===== src/rtl/nibble_serial_adder.sv =====
// ---------------------------------------------------------------------------
// nibble_serial_adder
//
// Multi-precision unsigned adder that reuses a single 4-bit ripple-carry
// datapath. Operands are captured on the input handshake, then added one
// nibble per clock (least significant first) with the inter-nibble carry kept
// in a flop. The finished sum is presented with a valid/ready handshake and
// held until the consumer takes it.
//
// Parameters
//   NIBBLES   operand width in nibbles (W = 4*NIBBLES), legal range 1..16
//
// Ports
//   clk        in   rising-edge clock
//   rst_n      in   synchronous reset, active-low
//   in_valid   in   operands/cin valid
//   in_ready   out  block can accept operands (high only when idle)
//   a, b       in   W-bit unsigned operands
//   cin        in   carry into nibble 0
//   out_valid  out  result valid
//   out_ready  in   consumer accepts result
//   sum        out  a+b+cin, low W bits
//   cout       out  carry out of the top nibble
//   ovf        out  signed overflow (present only when NSA_OVF_EN is defined)
//
// Configuration macro
//   NSA_OVF_EN  adds the ovf port and its signed-overflow logic
// ---------------------------------------------------------------------------

// 4-bit ripple-carry adder used as the shared nibble datapath.
module rca_4bit (
    input  logic [3:0] a,
    input  logic [3:0] b,
    input  logic       cin,
    output logic [3:0] sum,
    output logic       cout
);

    logic [4:0] c;

    // Classic full-adder chain, bit 0 upward
    always_comb begin
        c    = '0;
        sum  = '0;
        c[0] = cin;
        for (int i = 0; i < 4; i++) begin
            sum[i]   = a[i] ^ b[i] ^ c[i];
            c[i + 1] = (a[i] & b[i]) | (c[i] & (a[i] ^ b[i]));
        end
        cout = c[4];
    end

endmodule

module nibble_serial_adder #(
    parameter int NIBBLES = 4
) (
    input  logic                 clk,
    input  logic                 rst_n,
    input  logic                 in_valid,
    output logic                 in_ready,
    input  logic [4*NIBBLES-1:0] a,
    input  logic [4*NIBBLES-1:0] b,
    input  logic                 cin,
    output logic                 out_valid,
    input  logic                 out_ready,
    output logic [4*NIBBLES-1:0] sum,
    output logic                 cout
`ifdef NSA_OVF_EN
    ,
    output logic                 ovf
`endif
);

    localparam int W  = 4 * NIBBLES;
    localparam int IW = $clog2(NIBBLES) + 1;
    localparam logic [IW-1:0] LAST_IDX = IW'(NIBBLES - 1);

    typedef enum logic [1:0] {
        IDLE = 2'd0,
        RUN  = 2'd1,
        DONE = 2'd2
    } state_t;

    state_t        state;
    logic [W-1:0]  a_reg;
    logic [W-1:0]  b_reg;
    logic [IW-1:0] idx;
    logic          carry;

    logic [3:0]    a_nib;
    logic [3:0]    b_nib;
    logic [3:0]    sum1;
    logic [3:0]    sum2;
    logic          cout1;
    logic          cout2;
    logic          carry_next;
    logic [W-1:0]  sum_next;

    // Pick the operand nibbles addressed by idx and merge the freshly
    // computed nibble into the running sum.
    always_comb begin
        a_nib    = '0;
        b_nib    = '0;
        sum_next = sum;
        for (int i = 0; i < NIBBLES; i++) begin
            if (idx == i[IW-1:0]) begin
                a_nib               = a_reg[4*i +: 4];
                b_nib               = b_reg[4*i +: 4];
                sum_next[4*i +: 4]  = sum2;
            end
        end
    end

    // First adder sums the operand nibbles, the second folds in the stored
    // carry. Their carries can never both be set: if the first overflows its
    // sum is at most 0xE, so adding one more cannot overflow again.
    rca_4bit u_rca_ab (
        .a    (a_nib),
        .b    (b_nib),
        .cin  (1'b0),
        .sum  (sum1),
        .cout (cout1)
    );

    rca_4bit u_rca_c (
        .a    (sum1),
        .b    ({3'b000, carry}),
        .cin  (1'b0),
        .sum  (sum2),
        .cout (cout2)
    );

    assign carry_next = cout1 | cout2;

    // Control FSM with registered handshake outputs. DONE always returns to
    // IDLE before a new accept, giving one bubble cycle per operation.
    always_ff @(posedge clk) begin
        if (!rst_n) begin
            state     <= IDLE;
            in_ready  <= 1'b1;
            out_valid <= 1'b0;
            a_reg     <= '0;
            b_reg     <= '0;
            idx       <= '0;
            carry     <= 1'b0;
            sum       <= '0;
            cout      <= 1'b0;
`ifdef NSA_OVF_EN
            ovf       <= 1'b0;
`endif
        end else begin
            case (state)
                IDLE: begin
                    if (in_valid) begin
                        a_reg    <= a;
                        b_reg    <= b;
                        carry    <= cin;
                        idx      <= '0;
                        sum      <= '0;
                        cout     <= 1'b0;
`ifdef NSA_OVF_EN
                        ovf      <= 1'b0;
`endif
                        in_ready <= 1'b0;
                        state    <= RUN;
                    end
                end
                RUN: begin
                    sum   <= sum_next;
                    carry <= carry_next;
                    idx   <= idx + 1'b1;
                    if (idx == LAST_IDX) begin
                        cout      <= carry_next;
`ifdef NSA_OVF_EN
                        // sum2[3] is the new sign bit of the full result
                        ovf       <= (a_reg[W-1] == b_reg[W-1]) &&
                                     (sum2[3] != a_reg[W-1]);
`endif
                        out_valid <= 1'b1;
                        state     <= DONE;
                    end
                end
                DONE: begin
                    if (out_ready) begin
                        out_valid <= 1'b0;
                        in_ready  <= 1'b1;
                        state     <= IDLE;
                    end
                end
                default: begin
                    state     <= IDLE;
                    in_ready  <= 1'b1;
                    out_valid <= 1'b0;
                end
            endcase
        end
    end

endmodule


===== config.mk =====
export PLATFORM = ihp-sg13g2
export DESIGN_NAME = nibble_serial_adder
export DESIGN_NICKNAME = d
export VERILOG_FILES = /design/src/rtl/nibble_serial_adder.sv
export SDC_FILE = /design/constraint.sdc
export NUM_CORES = 1
export LEC_CHECK = 0
export ABC_AREA = 1
export ABC_CLOCK_PERIOD_IN_PS = 4040
export BUFFER_PORTS_ARGS = -buffer_cell sg13g2_buf_2
export CAP_MARGIN = 40
export CORE_AREA = 35 35 154 157
export DETAILED_ROUTE_END_ITERATION = 8
export DIE_AREA = 0 0 189 192
export PLACE_DENSITY_LB_ADDON = 0.12
export SLEW_MARGIN = 5
export SYNTH_ARGS = -nofsm -noshare
export SYNTH_HDL_FRONTEND = slang
export SYNTH_SLANG_ARGS = --single-unit
export TNS_END_PERCENT = 50

===== constraint.sdc =====
create_clock -name clk -period 4.04 [get_ports clk]
set_clock_uncertainty 0.05 [all_clocks]
set_input_delay 0.606 -clock clk [delete_from_list [all_inputs] [get_ports clk]]
set_output_delay 0.606 -clock clk [all_outputs]
set_load 0.05 [all_outputs]

===== ihp-sg13g2_excerpts/config.mk =====
# Some lines of ihp-sg13g2/config.mk
# A value set with ?= is a default, which the design's own settings replace.
export DONT_USE_CELLS += \
sg13g2_lgcp_1 \
sg13g2_sighold \
sg13g2_slgcp_1 \
sg13g2_dfrbp_2
export MIN_ROUTING_LAYER    ?= Metal2
export MAX_ROUTING_LAYER    ?= Metal5

===== ihp-sg13g2_excerpts/tech.lef =====
# Some lines of ihp-sg13g2/lef/sg13g2_tech.lef
LAYER Metal2
  TYPE ROUTING ;
  DIRECTION VERTICAL ;
  PITCH 0.48 ;
  WIDTH 0.20 ;
END Metal2
LAYER Metal3
  TYPE ROUTING ;
  DIRECTION HORIZONTAL ;
  PITCH 0.42 ;
  WIDTH 0.20 ;
END Metal3
LAYER Metal4
  TYPE ROUTING ;
  DIRECTION VERTICAL ;
  PITCH 0.48 ;
  WIDTH 0.20 ;
END Metal4
LAYER Metal5
  TYPE ROUTING ;
  DIRECTION HORIZONTAL ;
  PITCH 0.42 ;
  WIDTH 0.20 ;
END Metal5
# Some lines of ihp-sg13g2/lef/sg13g2_stdcell.lef
SITE CoreSite
  CLASS CORE ;
  SIZE 0.48 BY 3.78 ;
END CoreSite

===== ihp-sg13g2_excerpts/setRC.tcl =====
# Some lines of ihp-sg13g2/setRC.tcl
# Resistance in kohm and capacitance in pF, per um of wire. Final timing uses extracted values instead.
set_layer_rc -layer Metal2 -resistance 2.53519E-03 -capacitance 1.69121E-04
set_layer_rc -layer Metal3 -resistance 1.54329E-03 -capacitance 1.82832E-04
set_layer_rc -layer Metal4 -resistance 6.31424E-04 -capacitance 1.66454E-04
set_layer_rc -layer Metal5 -resistance 6.84051E-04 -capacitance 8.57431E-05
set_wire_rc -signal -resistance 2.07259E-03 -capacitance 1.73072E-04
set_wire_rc -clock -resistance 2.48603E-03 -capacitance 1.44812E-04

===== ihp-sg13g2_excerpts/cells.lib =====
/* Parts of the Liberty data used for synthesis and timing (excerpt, values as in the source).
   Cells: for some kinds of gate, the type with the most instances after synthesis of the first run.
   Some cells of the worst setup path after layout of the first run are included. Some of that
   path's arcs have their delay table, with only the index points near the path's slews and loads.
   Everything else is left out. */
/* ihp-sg13g2/lib/sg13g2_stdcell_typ_1p20V_25C.lib */
library (sg13g2_stdcell_typ_1p20V_25C) {
  delay_model : table_lookup;
  capacitive_load_unit (1,pf);
  leakage_power_unit : "1pW";
  time_unit : "1ns";
  voltage_unit : "1V";
  input_threshold_pct_fall : 50;
  input_threshold_pct_rise : 50;
  nom_temperature : 25;
  nom_voltage : 1.2;
  output_threshold_pct_fall : 50;
  output_threshold_pct_rise : 50;
  slew_lower_threshold_pct_fall : 20;
  slew_lower_threshold_pct_rise : 20;
  slew_upper_threshold_pct_fall : 80;
  slew_upper_threshold_pct_rise : 80;
  operating_conditions (sg13g2_stdcell_typ_1p20V_25C) {
    process : 1;
    temperature : 25;
    voltage : 1.2;
  }
  lu_table_template (TIMING_DELAY_7x7ds1) {
    variable_1 : input_net_transition;
    variable_2 : total_output_net_capacitance;
  }
  cell (sg13g2_a21oi_1) {
    area : 9.072;
    cell_leakage_power : 114.477;
    pin (Y) {
      direction : "output";
      function : "!((A1*A2)+B1)";
    }
    pin (A1) {
      direction : "input";
      capacitance : 0.00301392;
    }
    pin (A2) {
      direction : "input";
      capacitance : 0.00304949;
    }
    pin (B1) {
      direction : "input";
      capacitance : 0.00287829;
    }
  }
  cell (sg13g2_buf_1) {
    area : 7.2576;
    pin (X) {
      direction : "output";
      function : "A";
      timing () {
        related_pin : "A";
        timing_sense : positive_unate;
        timing_type : combinational;
        cell_rise (TIMING_DELAY_7x7ds1) {
          index_1 ("0.0186, 0.0966");
          index_2 ("0.001, 0.0234, 0.039");
          values ( \
            "0.0497009, 0.115315, 0.158891", \
            "0.0829743, 0.149228, 0.192875" \
          );
        }
      }
    }
    pin (A) {
      direction : "input";
      capacitance : 0.00226339;
    }
  }
  cell (sg13g2_dfrbpq_1) {
    area : 48.9888;
    cell_leakage_power : 510.516;
    pin (Q) {
      direction : "output";
      function : "IQ";
      timing () {
        related_pin : "CLK";
        timing_sense : non_unate;
        timing_type : rising_edge;
        cell_rise (TIMING_DELAY_7x7ds1) {
          index_1 ("0.0186, 0.0966");
          index_2 ("0.001, 0.0234");
          values ( \
            "0.156312, 0.221556", \
            "0.193883, 0.259702" \
          );
        }
      }
    }
    pin (CLK) {
      direction : "input";
      capacitance : 0.00276968;
    }
    pin (D) {
      direction : "input";
      capacitance : 0.00141962;
    }
    pin (RESET_B) {
      direction : "input";
      capacitance : 0.00508666;
    }
    ff (IQ,IQN) {
      clear : "RESET_B'";
      clocked_on : "CLK";
      next_state : "D";
    }
  }
  cell (sg13g2_inv_1) {
    area : 5.4432;
    cell_leakage_power : 63.0032;
    pin (Y) {
      direction : "output";
      function : "!(A)";
      timing () {
        related_pin : "A";
        timing_sense : negative_unate;
        timing_type : combinational;
        cell_fall (TIMING_DELAY_7x7ds1) {
          index_1 ("0.0186, 0.0966, 0.174");
          index_2 ("0.001, 0.0234");
          values ( \
            "0.0198838, 0.0721482", \
            "0.0396842, 0.11785", \
            "0.0504068, 0.151895" \
          );
        }
      }
    }
    pin (A) {
      direction : "input";
      capacitance : 0.00286745;
    }
  }
  cell (sg13g2_nand3_1) {
    area : 9.072;
    pin (Y) {
      direction : "output";
      function : "!(A*B*C)";
      timing () {
        related_pin : "A";
        timing_sense : negative_unate;
        timing_type : combinational;
        cell_fall (TIMING_DELAY_7x7ds1) {
          index_1 ("0.0186, 0.0966");
          index_2 ("0.001, 0.0234, 0.039");
          values ( \
            "0.0439296, 0.180243, 0.273306", \
            "0.0694206, 0.217081, 0.310674" \
          );
        }
      }
    }
    pin (A) {
      direction : "input";
      capacitance : 0.00287977;
    }
    pin (B) {
      direction : "input";
      capacitance : 0.00300949;
    }
    pin (C) {
      direction : "input";
      capacitance : 0.00297917;
    }
  }
  cell (sg13g2_nor2_1) {
    area : 7.2576;
    pin (Y) {
      direction : "output";
      function : "!(A+B)";
      timing () {
        related_pin : "B";
        timing_sense : negative_unate;
        timing_type : combinational;
        cell_rise (TIMING_DELAY_7x7ds1) {
          index_1 ("0.0186, 0.0966");
          index_2 ("0.001, 0.0234");
          values ( \
            "0.0354437, 0.167884", \
            "0.0583183, 0.203188" \
          );
        }
      }
    }
    pin (A) {
      direction : "input";
      capacitance : 0.00304068;
    }
    pin (B) {
      direction : "input";
      capacitance : 0.00291906;
    }
  }
  cell (sg13g2_o21ai_1) {
    area : 9.072;
    cell_leakage_power : 126.64;
    pin (Y) {
      direction : "output";
      function : "!((A1+A2)*B1)";
    }
    pin (A1) {
      direction : "input";
      capacitance : 0.00337155;
    }
    pin (A2) {
      direction : "input";
      capacitance : 0.0033406;
    }
    pin (B1) {
      direction : "input";
      capacitance : 0.00320963;
    }
  }
}

# After elaboration in Yosys (flattened, before gate mapping)
# Index checks and enable logic that the tools add are counted.
# classes
addsub,1
n_eq_ne,11
mux,30
bitwise,28
reduce_logical,12
# ops
op,count
$mux W4,12
$pmux W16 S2,1
$reduce_and A3 Y1,7
$mux W16,1
$ne A2 B2 Y1 const B,6
$and A1 B1 Y1,11
$xor A1 B1 Y1,11
$eq A3 B2 Y1 const B,2
$mux W1,6
$mux W2,3
$pmux W1 S3,2
$pmux W2 S3,1
$pmux W3 S2,1
$or A1 B1 Y1,4
$pmux W1 S2,2
$reduce_and A2 Y1,2
$add A3 B1 Y3 const B,1
$eq A3 B1 Y1 const B,1
$logic_not A3 Y1,1
$mux W3,1
$eq A2 B1 Y1 const B,1
$eq A2 B2 Y1 const B,1
$logic_not A2 Y1,1
$not A1 Y1,2
$reduce_bool A2 Y1,1
# totals
register_bits,57
input_bits,37
output_inout_bits,19
wordCells,94

# Depth between registers and ports, before layout
# Gate-level depths: netlist of the first run.
# logic_depth
depth_word,15
ltp_mapped,16
ltp_nobuf,16

# Cells and area by module
# A second synthesis of the first run with hierarchy kept.
# hier_totals
cells_unflattened,391
hier_area_um2,5696.8
# modules_own_cells
module,instances,cells_each,area_per_inst_um2,seq_area_each_um2
nibble_serial_adder,1,343,5217.8,2792.4
rca_4bit,2,24,239.5,0.0

# Worst setup path before layout of the first run
# No wires, ideal clock.
# synth_timing
path_type,flip-flop to flip-flop
from,reg idx[2]
to,reg sum[15]
setup_time_ns,0.128
arrival_time_ns,1.258
required_ns,3.862
slack_ns,2.605
stages_incl_launch_ff,15
n_path_buf,1
synth_period_minus_slack_ns,1.435
path_cell_list,dfrbpq_1 -> buf_16 -> nor2_2 -> nand3_1 -> nand2_1 -> nor2_2 -> xor2_1 -> nand2_1 -> nor2_1 -> inv_1 -> nor2_2 -> inv_1 -> nand2_1 -> nand3_1 -> a21oi_1
# synth_via
elab_chain_cells,14
word_cells_on_any_way,34
classes_between,eq/ne: 4; mux: 10; bitwise: 18; reduce/logical: 2
# synth_rtl
item,line,rtl
start: declaration,88,logic [IW-1:0] idx;
start signal: assignment,172,idx <= idx + 1'b1;
$logic_not A3 Y1,107,if (idx == i[IW-1:0]) begin
$mux W4 (4 in a row),107,
$and A1 B1 Y1 / $xor A1 B1 Y1 (equally long branches),"48, 47",
$and A1 B1 Y1,48,c[i + 1] = (a[i] & b[i]) | (c[i] & (a[i] ^ b[i]));
$or A1 B1 Y1,48,
$and A1 B1 Y1,48,
$or A1 B1 Y1,48,
$xor A1 B1 Y1 (2 in a row),47,sum[i] = a[i] ^ b[i] ^ c[i];
$mux W4,107,
$pmux W16 S2,153,case (state)
end signal: assignment,170,sum <= sum_next;
end: declaration,67,"output logic [4*NIBBLES-1:0] sum,"
# Several ways; a longest one is shown, not always the timed one. The select of a mux whose other input is x is not followed.
# A chain may end at the register's enable or synchronous reset.

# Final worst setup path of the first run
# layout_timing
from,reg idx[0]
to,reg sum[11]
# Same word-level chain as after synthesis.

# Use of the excerpt's cells after synthesis of the first run
# synth_cell_usage
cell_type,count,total_area_um2
a21oi_1,62,562.5
o21ai_1,59,535.2
dfrbpq_1,57,2792.4
inv_1,47,255.8
nor2_1,18,130.6
buf_1,16,116.1
nand3_1,14,127.0
types not in the excerpt (17),74,751.1
total,347,5270.8

# Slew, load and delay along the final worst setup path of the first run
# Loads are pin plus wire capacitance. Wire resistance can move a delay away from a plain table lookup.
# layout_launch
path_type,flip-flop to flip-flop
launch_clock_arrival_ns,0.3302
# layout_path_arcs
cell_type,pins,edge_in_out,wire_delay_in_ns,input_slew_ns,load_cap_pF,arc_delay_ns
dfrbpq_1,CLK->Q,rise->rise,0.0000,0.0325,0.0184,0.2136
buf_1,A->X,rise->rise,0.0001,0.0822,0.0358,0.1773
nand2_1,A->Y,rise->fall,0.0003,0.1513,0.0097,0.1120
nor2_2,B->Y,fall->rise,0.0001,0.0860,0.0366,0.1677
nand2_1,A->Y,rise->fall,0.0009,0.1718,0.0080,0.1077
nand2_1,A->Y,fall->rise,0.0001,0.0805,0.0075,0.0630
nor2_2,B->Y,rise->fall,0.0001,0.0516,0.0146,0.0498
xor2_1,A->X,fall->rise,0.0002,0.0377,0.0164,0.1572
nand2_1,A->Y,rise->fall,0.0001,0.1597,0.0038,0.0798
nor2_1,B->Y,fall->rise,0.0000,0.0575,0.0044,0.0679
inv_1,A->Y,rise->fall,0.0000,0.0600,0.0106,0.0585
nor2_2,A->Y,fall->rise,0.0001,0.0452,0.0105,0.0768
inv_1,A->Y,rise->fall,0.0001,0.0683,0.0068,0.0503
nand2_1,B->Y,fall->rise,0.0000,0.0353,0.0052,0.0446
nand3_1,A->Y,rise->fall,0.0001,0.0376,0.0190,0.1618
a21oi_1,A1->Y,fall->rise,0.0003,0.1899,0.0038,0.1079
# layout_capture
arrival_time_ns,2.0286
required_ns,4.1906
slack_ns,2.1620

==> metrics.txt, run 1 <==
outcome finished, violations left; violated checks max-fanout violations; Static Leakage 482.0 nW; Worst Setup Start Kind flop; DR WL Metal4 68 um; critical path peak fanout 8; post-synthesis cell type count 24; Post-Synthesis Cell Area 5271 sq um; final antenna diode count 0; post-CTS setup buffer count 0; total gr overflow 0; DRC 0; CP required 4190 ps; DR iter-0 viols 90; number of H-tree levels 4; CP arrival approximately 2000 ps; Period Utilization, post-route 46.49%; drt total wl 10900 um; initial core utilization 37.94%; post-route ant nets 0; Yosys reg bits 57; normalized max-slew margin 81.20%; vias 2504; CTS tree built; Resized Gates After CTS 0; tap cells 0; first-pass GRT wire length 16790 um; Setup Viol. Count Final 0; initial antenna violation count 0; max-cap check violation count 0; vias in the first global route 2672; Vias/cell roughly 5.2; Die Wd 189 um; total die area roughly 36000 sq um; hpwl dp approximately 9000 um; critical path class flop to flop; RSZ-0062 raised after global routing false; reg2reg path depth 15; hold-critical path depth 2; Area Growth Syn to Fin 24.27%; I/O pin cnt 56; GP Congestion 0.5162; # clock sinks 57; hold buffers post-CTS 0; VDD IR max between 3000 and 4000 uV; nature of the critical path endpoint flop; site row count 31; nets 516; Port Buffers 55; sequential area share after synthesis 52.98%; Pwr Density 224.7 nW/um^2; layout cell share with drive strength beyond 1 19.01%; Detailed Routing Iterations Pass 1 6; r2r setup slk 2160 ps; max-slew violations 0; Metal3 Wirelength 4968 um; Synth top area share 52.98%; fin crit period between 1500 and 2000 ps; Synth warnings 1; clock latency on the worst-skew pair 340 ps; max-fanout violation count 1; Cells after Synth about 350; utilization after layout 47.15%; final hold violation count 0; core region area 13890 sq um; post-synth top area cell dfrbpq_1; Avg Cell Area, Syn between 15 and 20 sq um; routed length on Metal2 5865 um; WL/cell 22.52 um; Clock transition at path regs 30 ps; CTS max path bufs 2; worst slew pin tran 471.4 ps; Synth area leaders dfrbpq_1, a21oi_1, o21ai_1; largest net degree at the start of global routing 17; overall global routing resource usage 4.179%; Setup Total Neg Slack 0 ps; root buffer cell buf_4; worst min path class flop to flop; cts bufs inserted 17; die span in y around 190 um; Max Fclk 532.5 MHz
[layer usage]
metal | GRT usage, % | share of wire (%)
Metal3 | 7.013 | 46
Metal4 | 0 | 0.62
Metal5 | 0 | 0
Metal2 | 10.00 | 54
[kinds of logic (layout without fill, tap and decap cells)]
group / after synthesis / count (layout) / synth area share [%]
AO/OA/AOI/OAI: 124 / 124 / 21.51
XOR/XNOR: 5 / 5 / 1.377
buffers and inverters: 67 / 148 / 8.950
flip-flops: 57 / 57 / 52.98
other: 1 / 57 / 0.1377
AND/OR/NAND/NOR: 93 / 93 / 15.04
[synth_stat cells (all sizes together)]
| master | number |
|---|---|
| a21oi | 63 |
| o21ai | 59 |
| dfrbpq | 57 |
| inv | 48 |
| nand2 | 41 |
| nor2 | 27 |
| buf | 19 |
| nand3 | 14 |
| nor3 | 5 |
| nor2b | 4 |
| xor2 | 3 |
| a22oi | 2 |
| xnor2 | 2 |
| nand2b | 1 |
| nand3b | 1 |
| tiehi | 1 |
[path summary, 6_finish.rpt]
| path | to | startpoint |
|---|---|---|
| setup / recovery | sum[11]$_SDFFE_PN0P_ | idx[0]$_SDFFE_PN0P_ |
| hold / removal | b_reg[9]$_SDFFE_PN0P_ | b_reg[9]$_SDFFE_PN0P_ |
| setup reg to reg | sum[11]$_SDFFE_PN0P_ | idx[0]$_SDFFE_PN0P_ |
| hold reg to reg | b_reg[9]$_SDFFE_PN0P_ | b_reg[9]$_SDFFE_PN0P_ |
[power breakdown]
group	switching, W	internal [W]
Combinational	0.000112	0.0000556
Sequential	0.0000146	0.000817
Clock	0.000169	0.000303
[cell usage in the layout, fill, tap and decap left out, types with 2 or more instances in the layout]
cell	Yosys	routed
buf_2	0	55
nor3_1	4	4
dfrbpq_1	57	57
inv_1	47	54
nor2_2	9	9
nand2_2	5	5
a22oi_1	2	2
buf_1	16	21
nand2_1	36	36
o21ai_1	59	59
a21oi_1	62	62
nor2_1	18	18
xnor2_1	2	2
buf_8	2	16
tiehi	1	57
nor2b_2	3	3
xor2_1	3	3
nand3_1	14	14
[critical path, stage by stage, from the launching register on]
cell	delay (ps)
dfrbpq_1	210
buf_1	180
nand2_1	110
nor2_2	170
nand2_1	110
nand2_1	60
nor2_2	50
xor2_1	160
nand2_1	80
nor2_1	70
inv_1	60
nor2_2	80
inv_1	50
nand2_1	40
nand3_1	160
a21oi_1	110
[per-stage QoR]
| step | instance area [sq um] | worst slack (ps) | instances | total power (W) | hold slack (ps) |
|---|---|---|---|---|---|
| floorplan | 5677 | 2605 | 403 | 0.0009555 | 215.9 |
| finish | 6550 | 2162 | 484 | 0.001471 | 235.8 |
| CTS | 6550 | 2156 | 484 | 0.001487 | 240.8 |
| global placement | 6120 | 2202 | 460 | 0.001006 | 228.5 |
| detailed placement | 6120 | 2170 | 460 | 0.001008 | 231.2 |
| global route | 6550 | 1953 | 484 | 0.001535 | 251.6 |
[area by class of cell]
| cell class | count | area, sq um |
|---|---|---|
| tie | 57 | 413.7 |
| inverter | 48 | 263.1 |
| timing repair buffer | 76 | 651.4 |
| sequential | 57 | 2792 |
| clock inverter | 7 | 38.10 |
| fill | 875 | 7343 |
| clock buffer | 17 | 391.9 |
| multi-input combinational | 222 | 1999 |
Power figures use the tool's default switching activity.
==> inputs of run 2 (changes only) <==
--- a/config.mk
+++ b/config.mk
@@ -6,7 +6,7 @@
 export NUM_CORES = 1
 export LEC_CHECK = 0
 export ABC_AREA = 1
-export ABC_CLOCK_PERIOD_IN_PS = 4040
+export ABC_CLOCK_PERIOD_IN_PS = 1600
 export BUFFER_PORTS_ARGS = -buffer_cell sg13g2_buf_2
 export CAP_MARGIN = 40
 export CORE_AREA = 35 35 154 157
==> constraint.sdc (replaced) <==
create_clock -name clk -period 1.6 [get_ports clk]
set_clock_uncertainty 0.05 [all_clocks]
set_input_delay 0.24 -clock clk [delete_from_list [all_inputs] [get_ports clk]]
set_output_delay 0.24 -clock clk [all_outputs]
set_load 0.05 [all_outputs]
==> run 2 against run 1 <==
Effect of this change: the run still ends with max-fanout violations unresolved; critical path depth down 2; sequential power rose to 2.5 times the previous value; core utilization grew 2.3 points; global-route usage rose by 0.085 points; clock power rose to 2.5 times the previous value; non-clock buffer count rose by 32; worst setup slack got worse by 2100 ps; register-to-register slack lost 2100 ps; cell area is 4.9% higher; first-iteration DRC count increased by 5.6%; combinational power grew to 2.8 times the previous value; highest routed layer unchanged.
==> metrics.txt, run 2 (synthesis gave the netlist of run 1 again) <==
outcome finished, violations left; violated checks max-fanout violations; CP arrival ~1700 ps; vias in the first global route 2717; Clock transition at path regs 30 ps; commonest cells after routing, fill and taps aside a21oi_1, o21ai_1, buf_2; Area Growth Syn to Fin 30.33%; nature of the critical path endpoint flop; reg2reg path depth 13; CTS max path bufs 2; total gr overflow 0; root buffer cell buf_4; core region area 13890 sq um; nets between 500 and 600; initial antenna violation count 0; Port Buffers 55; fin worst setup slack 21.03 ps; hpwl dp between 9000 and 10000 um; CP required 1760 ps; I/O pin cnt 56; # clock sinks between 50 and 60; Worst Min Path Start b[13]; Static Leakage 463.9 nW; GP Congestion between 0.5 and 0.6; DRC 0; cts bufs inserted 17; Filler Cell Count ~880; die span in y 192 um; CTS tree built; r2r setup slk roughly 21 ps; first-pass GRT wire length 17080 um; Max Fclk between 600 and 700 MHz; post-route ant nets 0; worst setup path start idx[0]$_SDFFE_PN0P_; Placed Instances 485; RSZ-0062 raised after global routing true; number of H-tree levels 4; site row count 31; Placement Setup Slack -85.07 ps; VDD IR max about 9000 uV; Setup crit end sum[11]$_SDFFE_PN0P_; Worst Setup Start Kind flop; tap cells 0; Pwr Density 548.2 nW/um^2; utilization after layout 49.45%; max-cap check violation count 0; Final Non-Filler Cells 516; drt total wl 11320 um; Pwr Total 0.003766 W; largest net degree at the start of global routing 17; Vias/cell 5.039; Critical R2R Launch idx[0]$_SDFFE_PN0P_; overall global routing resource usage ~4.3%; worst slew pin tran 247.1 ps; max-slew violations 0; final hold violation count 0; normalized max-slew margin 90.14%; fin crit period 1579 ps; critical path peak fanout 5; final antenna diode count 0; Detailed Routing Iterations Pass 1 4; vias 2600; DR iter-0 viols 95; hold-critical path depth 3; worst min path class input pin to flop; max-fanout violation count 1; Setup Viol. Count Final 0; WL/cell approximately 22 um; clock latency on the worst-skew pair 330 ps; Period Utilization, post-route 98.69%; critical path class flop to flop; FF-to-FF End sum[11]$_SDFFE_PN0P_; total die area 36290 sq um; most common cell after layout, fill and taps aside a21oi_1; Die Wd 189 um; Setup Total Neg Slack 0 ps; initial core utilization about 38%; layout cell share with drive strength beyond 1 between 20% and 30%
-- run 2: power breakdown --
group / switching [W] / internal [W]
Combinational: 0.000296 / 0.000170
Clock: 0.000430 / 0.000765
Sequential: 0.0000401 / 0.00206
-- run 2: area by class of cell --
cell class / instances / area (sq um) / area share [%]
flip-flops and latches: 57 / 2798 / 40.73
multi-input cells: 222 / 2036 / 29.64
repair buffers: 108 / 921.7 / 13.42
tie cells: 57 / 413.7 / 6.022
clock buffers: 17 / 391.9 / 5.705
inverters: 48 / 270.3 / 3.936
clock inverters: 7 / 38.10 / 0.5547
-- run 2: per-stage QoR --
| step | hold slack (ps) | instance area [sq um] |
|---|---|---|
| global route | 47.20 | 6869 |
| finish | 61.76 | 6869 |
| floorplan | 215.9 | 5677 |
| detailed placement | 232.8 | 6338 |
| global placement | 226.0 | 6338 |
| CTS | 44.28 | 6828 |
-- run 2: how the worst min path moves through the flow --
stage	slack, ps	endpoint
2_1_floorplan	220	a_reg[4]$_SDFFE_PN0P_
3_3_place_gp	230	b_reg[0]$_SDFFE_PN0P_
6_report	60	b_reg[13]$_SDFFE_PN0P_
3_5_place_dp	230	a_reg[4]$_SDFFE_PN0P_
4_1_cts	40	b_reg[13]$_SDFFE_PN0P_
5_1_grt	50	a_reg[2]$_SDFFE_PN0P_
-- run 2: worst max-delay path, cell delays in order, from the launching register on --
cell and delay [ps]:
dfrbpq_2 230, buf_8 100, inv_4 20, nor3_2 130
buf_2 120, nand2_2 40, o21ai_1 60, nor3_2 70
xnor2_1 130, buf_1 100, xor2_1 100, nand2_1 50
nand3_1 150, a21oi_1 110
-- run 2: per-layer routing --
| metal | global-route usage (%) | vias up | wire [um] |
|---|---|---|---|
| Metal1 | - | 1461 | - |
| Metal2 | 10.01 | 1117 | 6001 |
| Metal3 | 7.305 | 22 | 5182 |
| Metal4 | 0 | 0 | 133 |
| Metal5 | 0 | - | 0 |
-- run 2: repair_timing --
action | 4_1_cts | 5_1_grt
pin swaps | 9 | 4
setup buffers | 5 | 3
hold buffers | 0 | 0
gates resized for setup | 12 | 4
endpoints found under the setup margin | 6 | 13
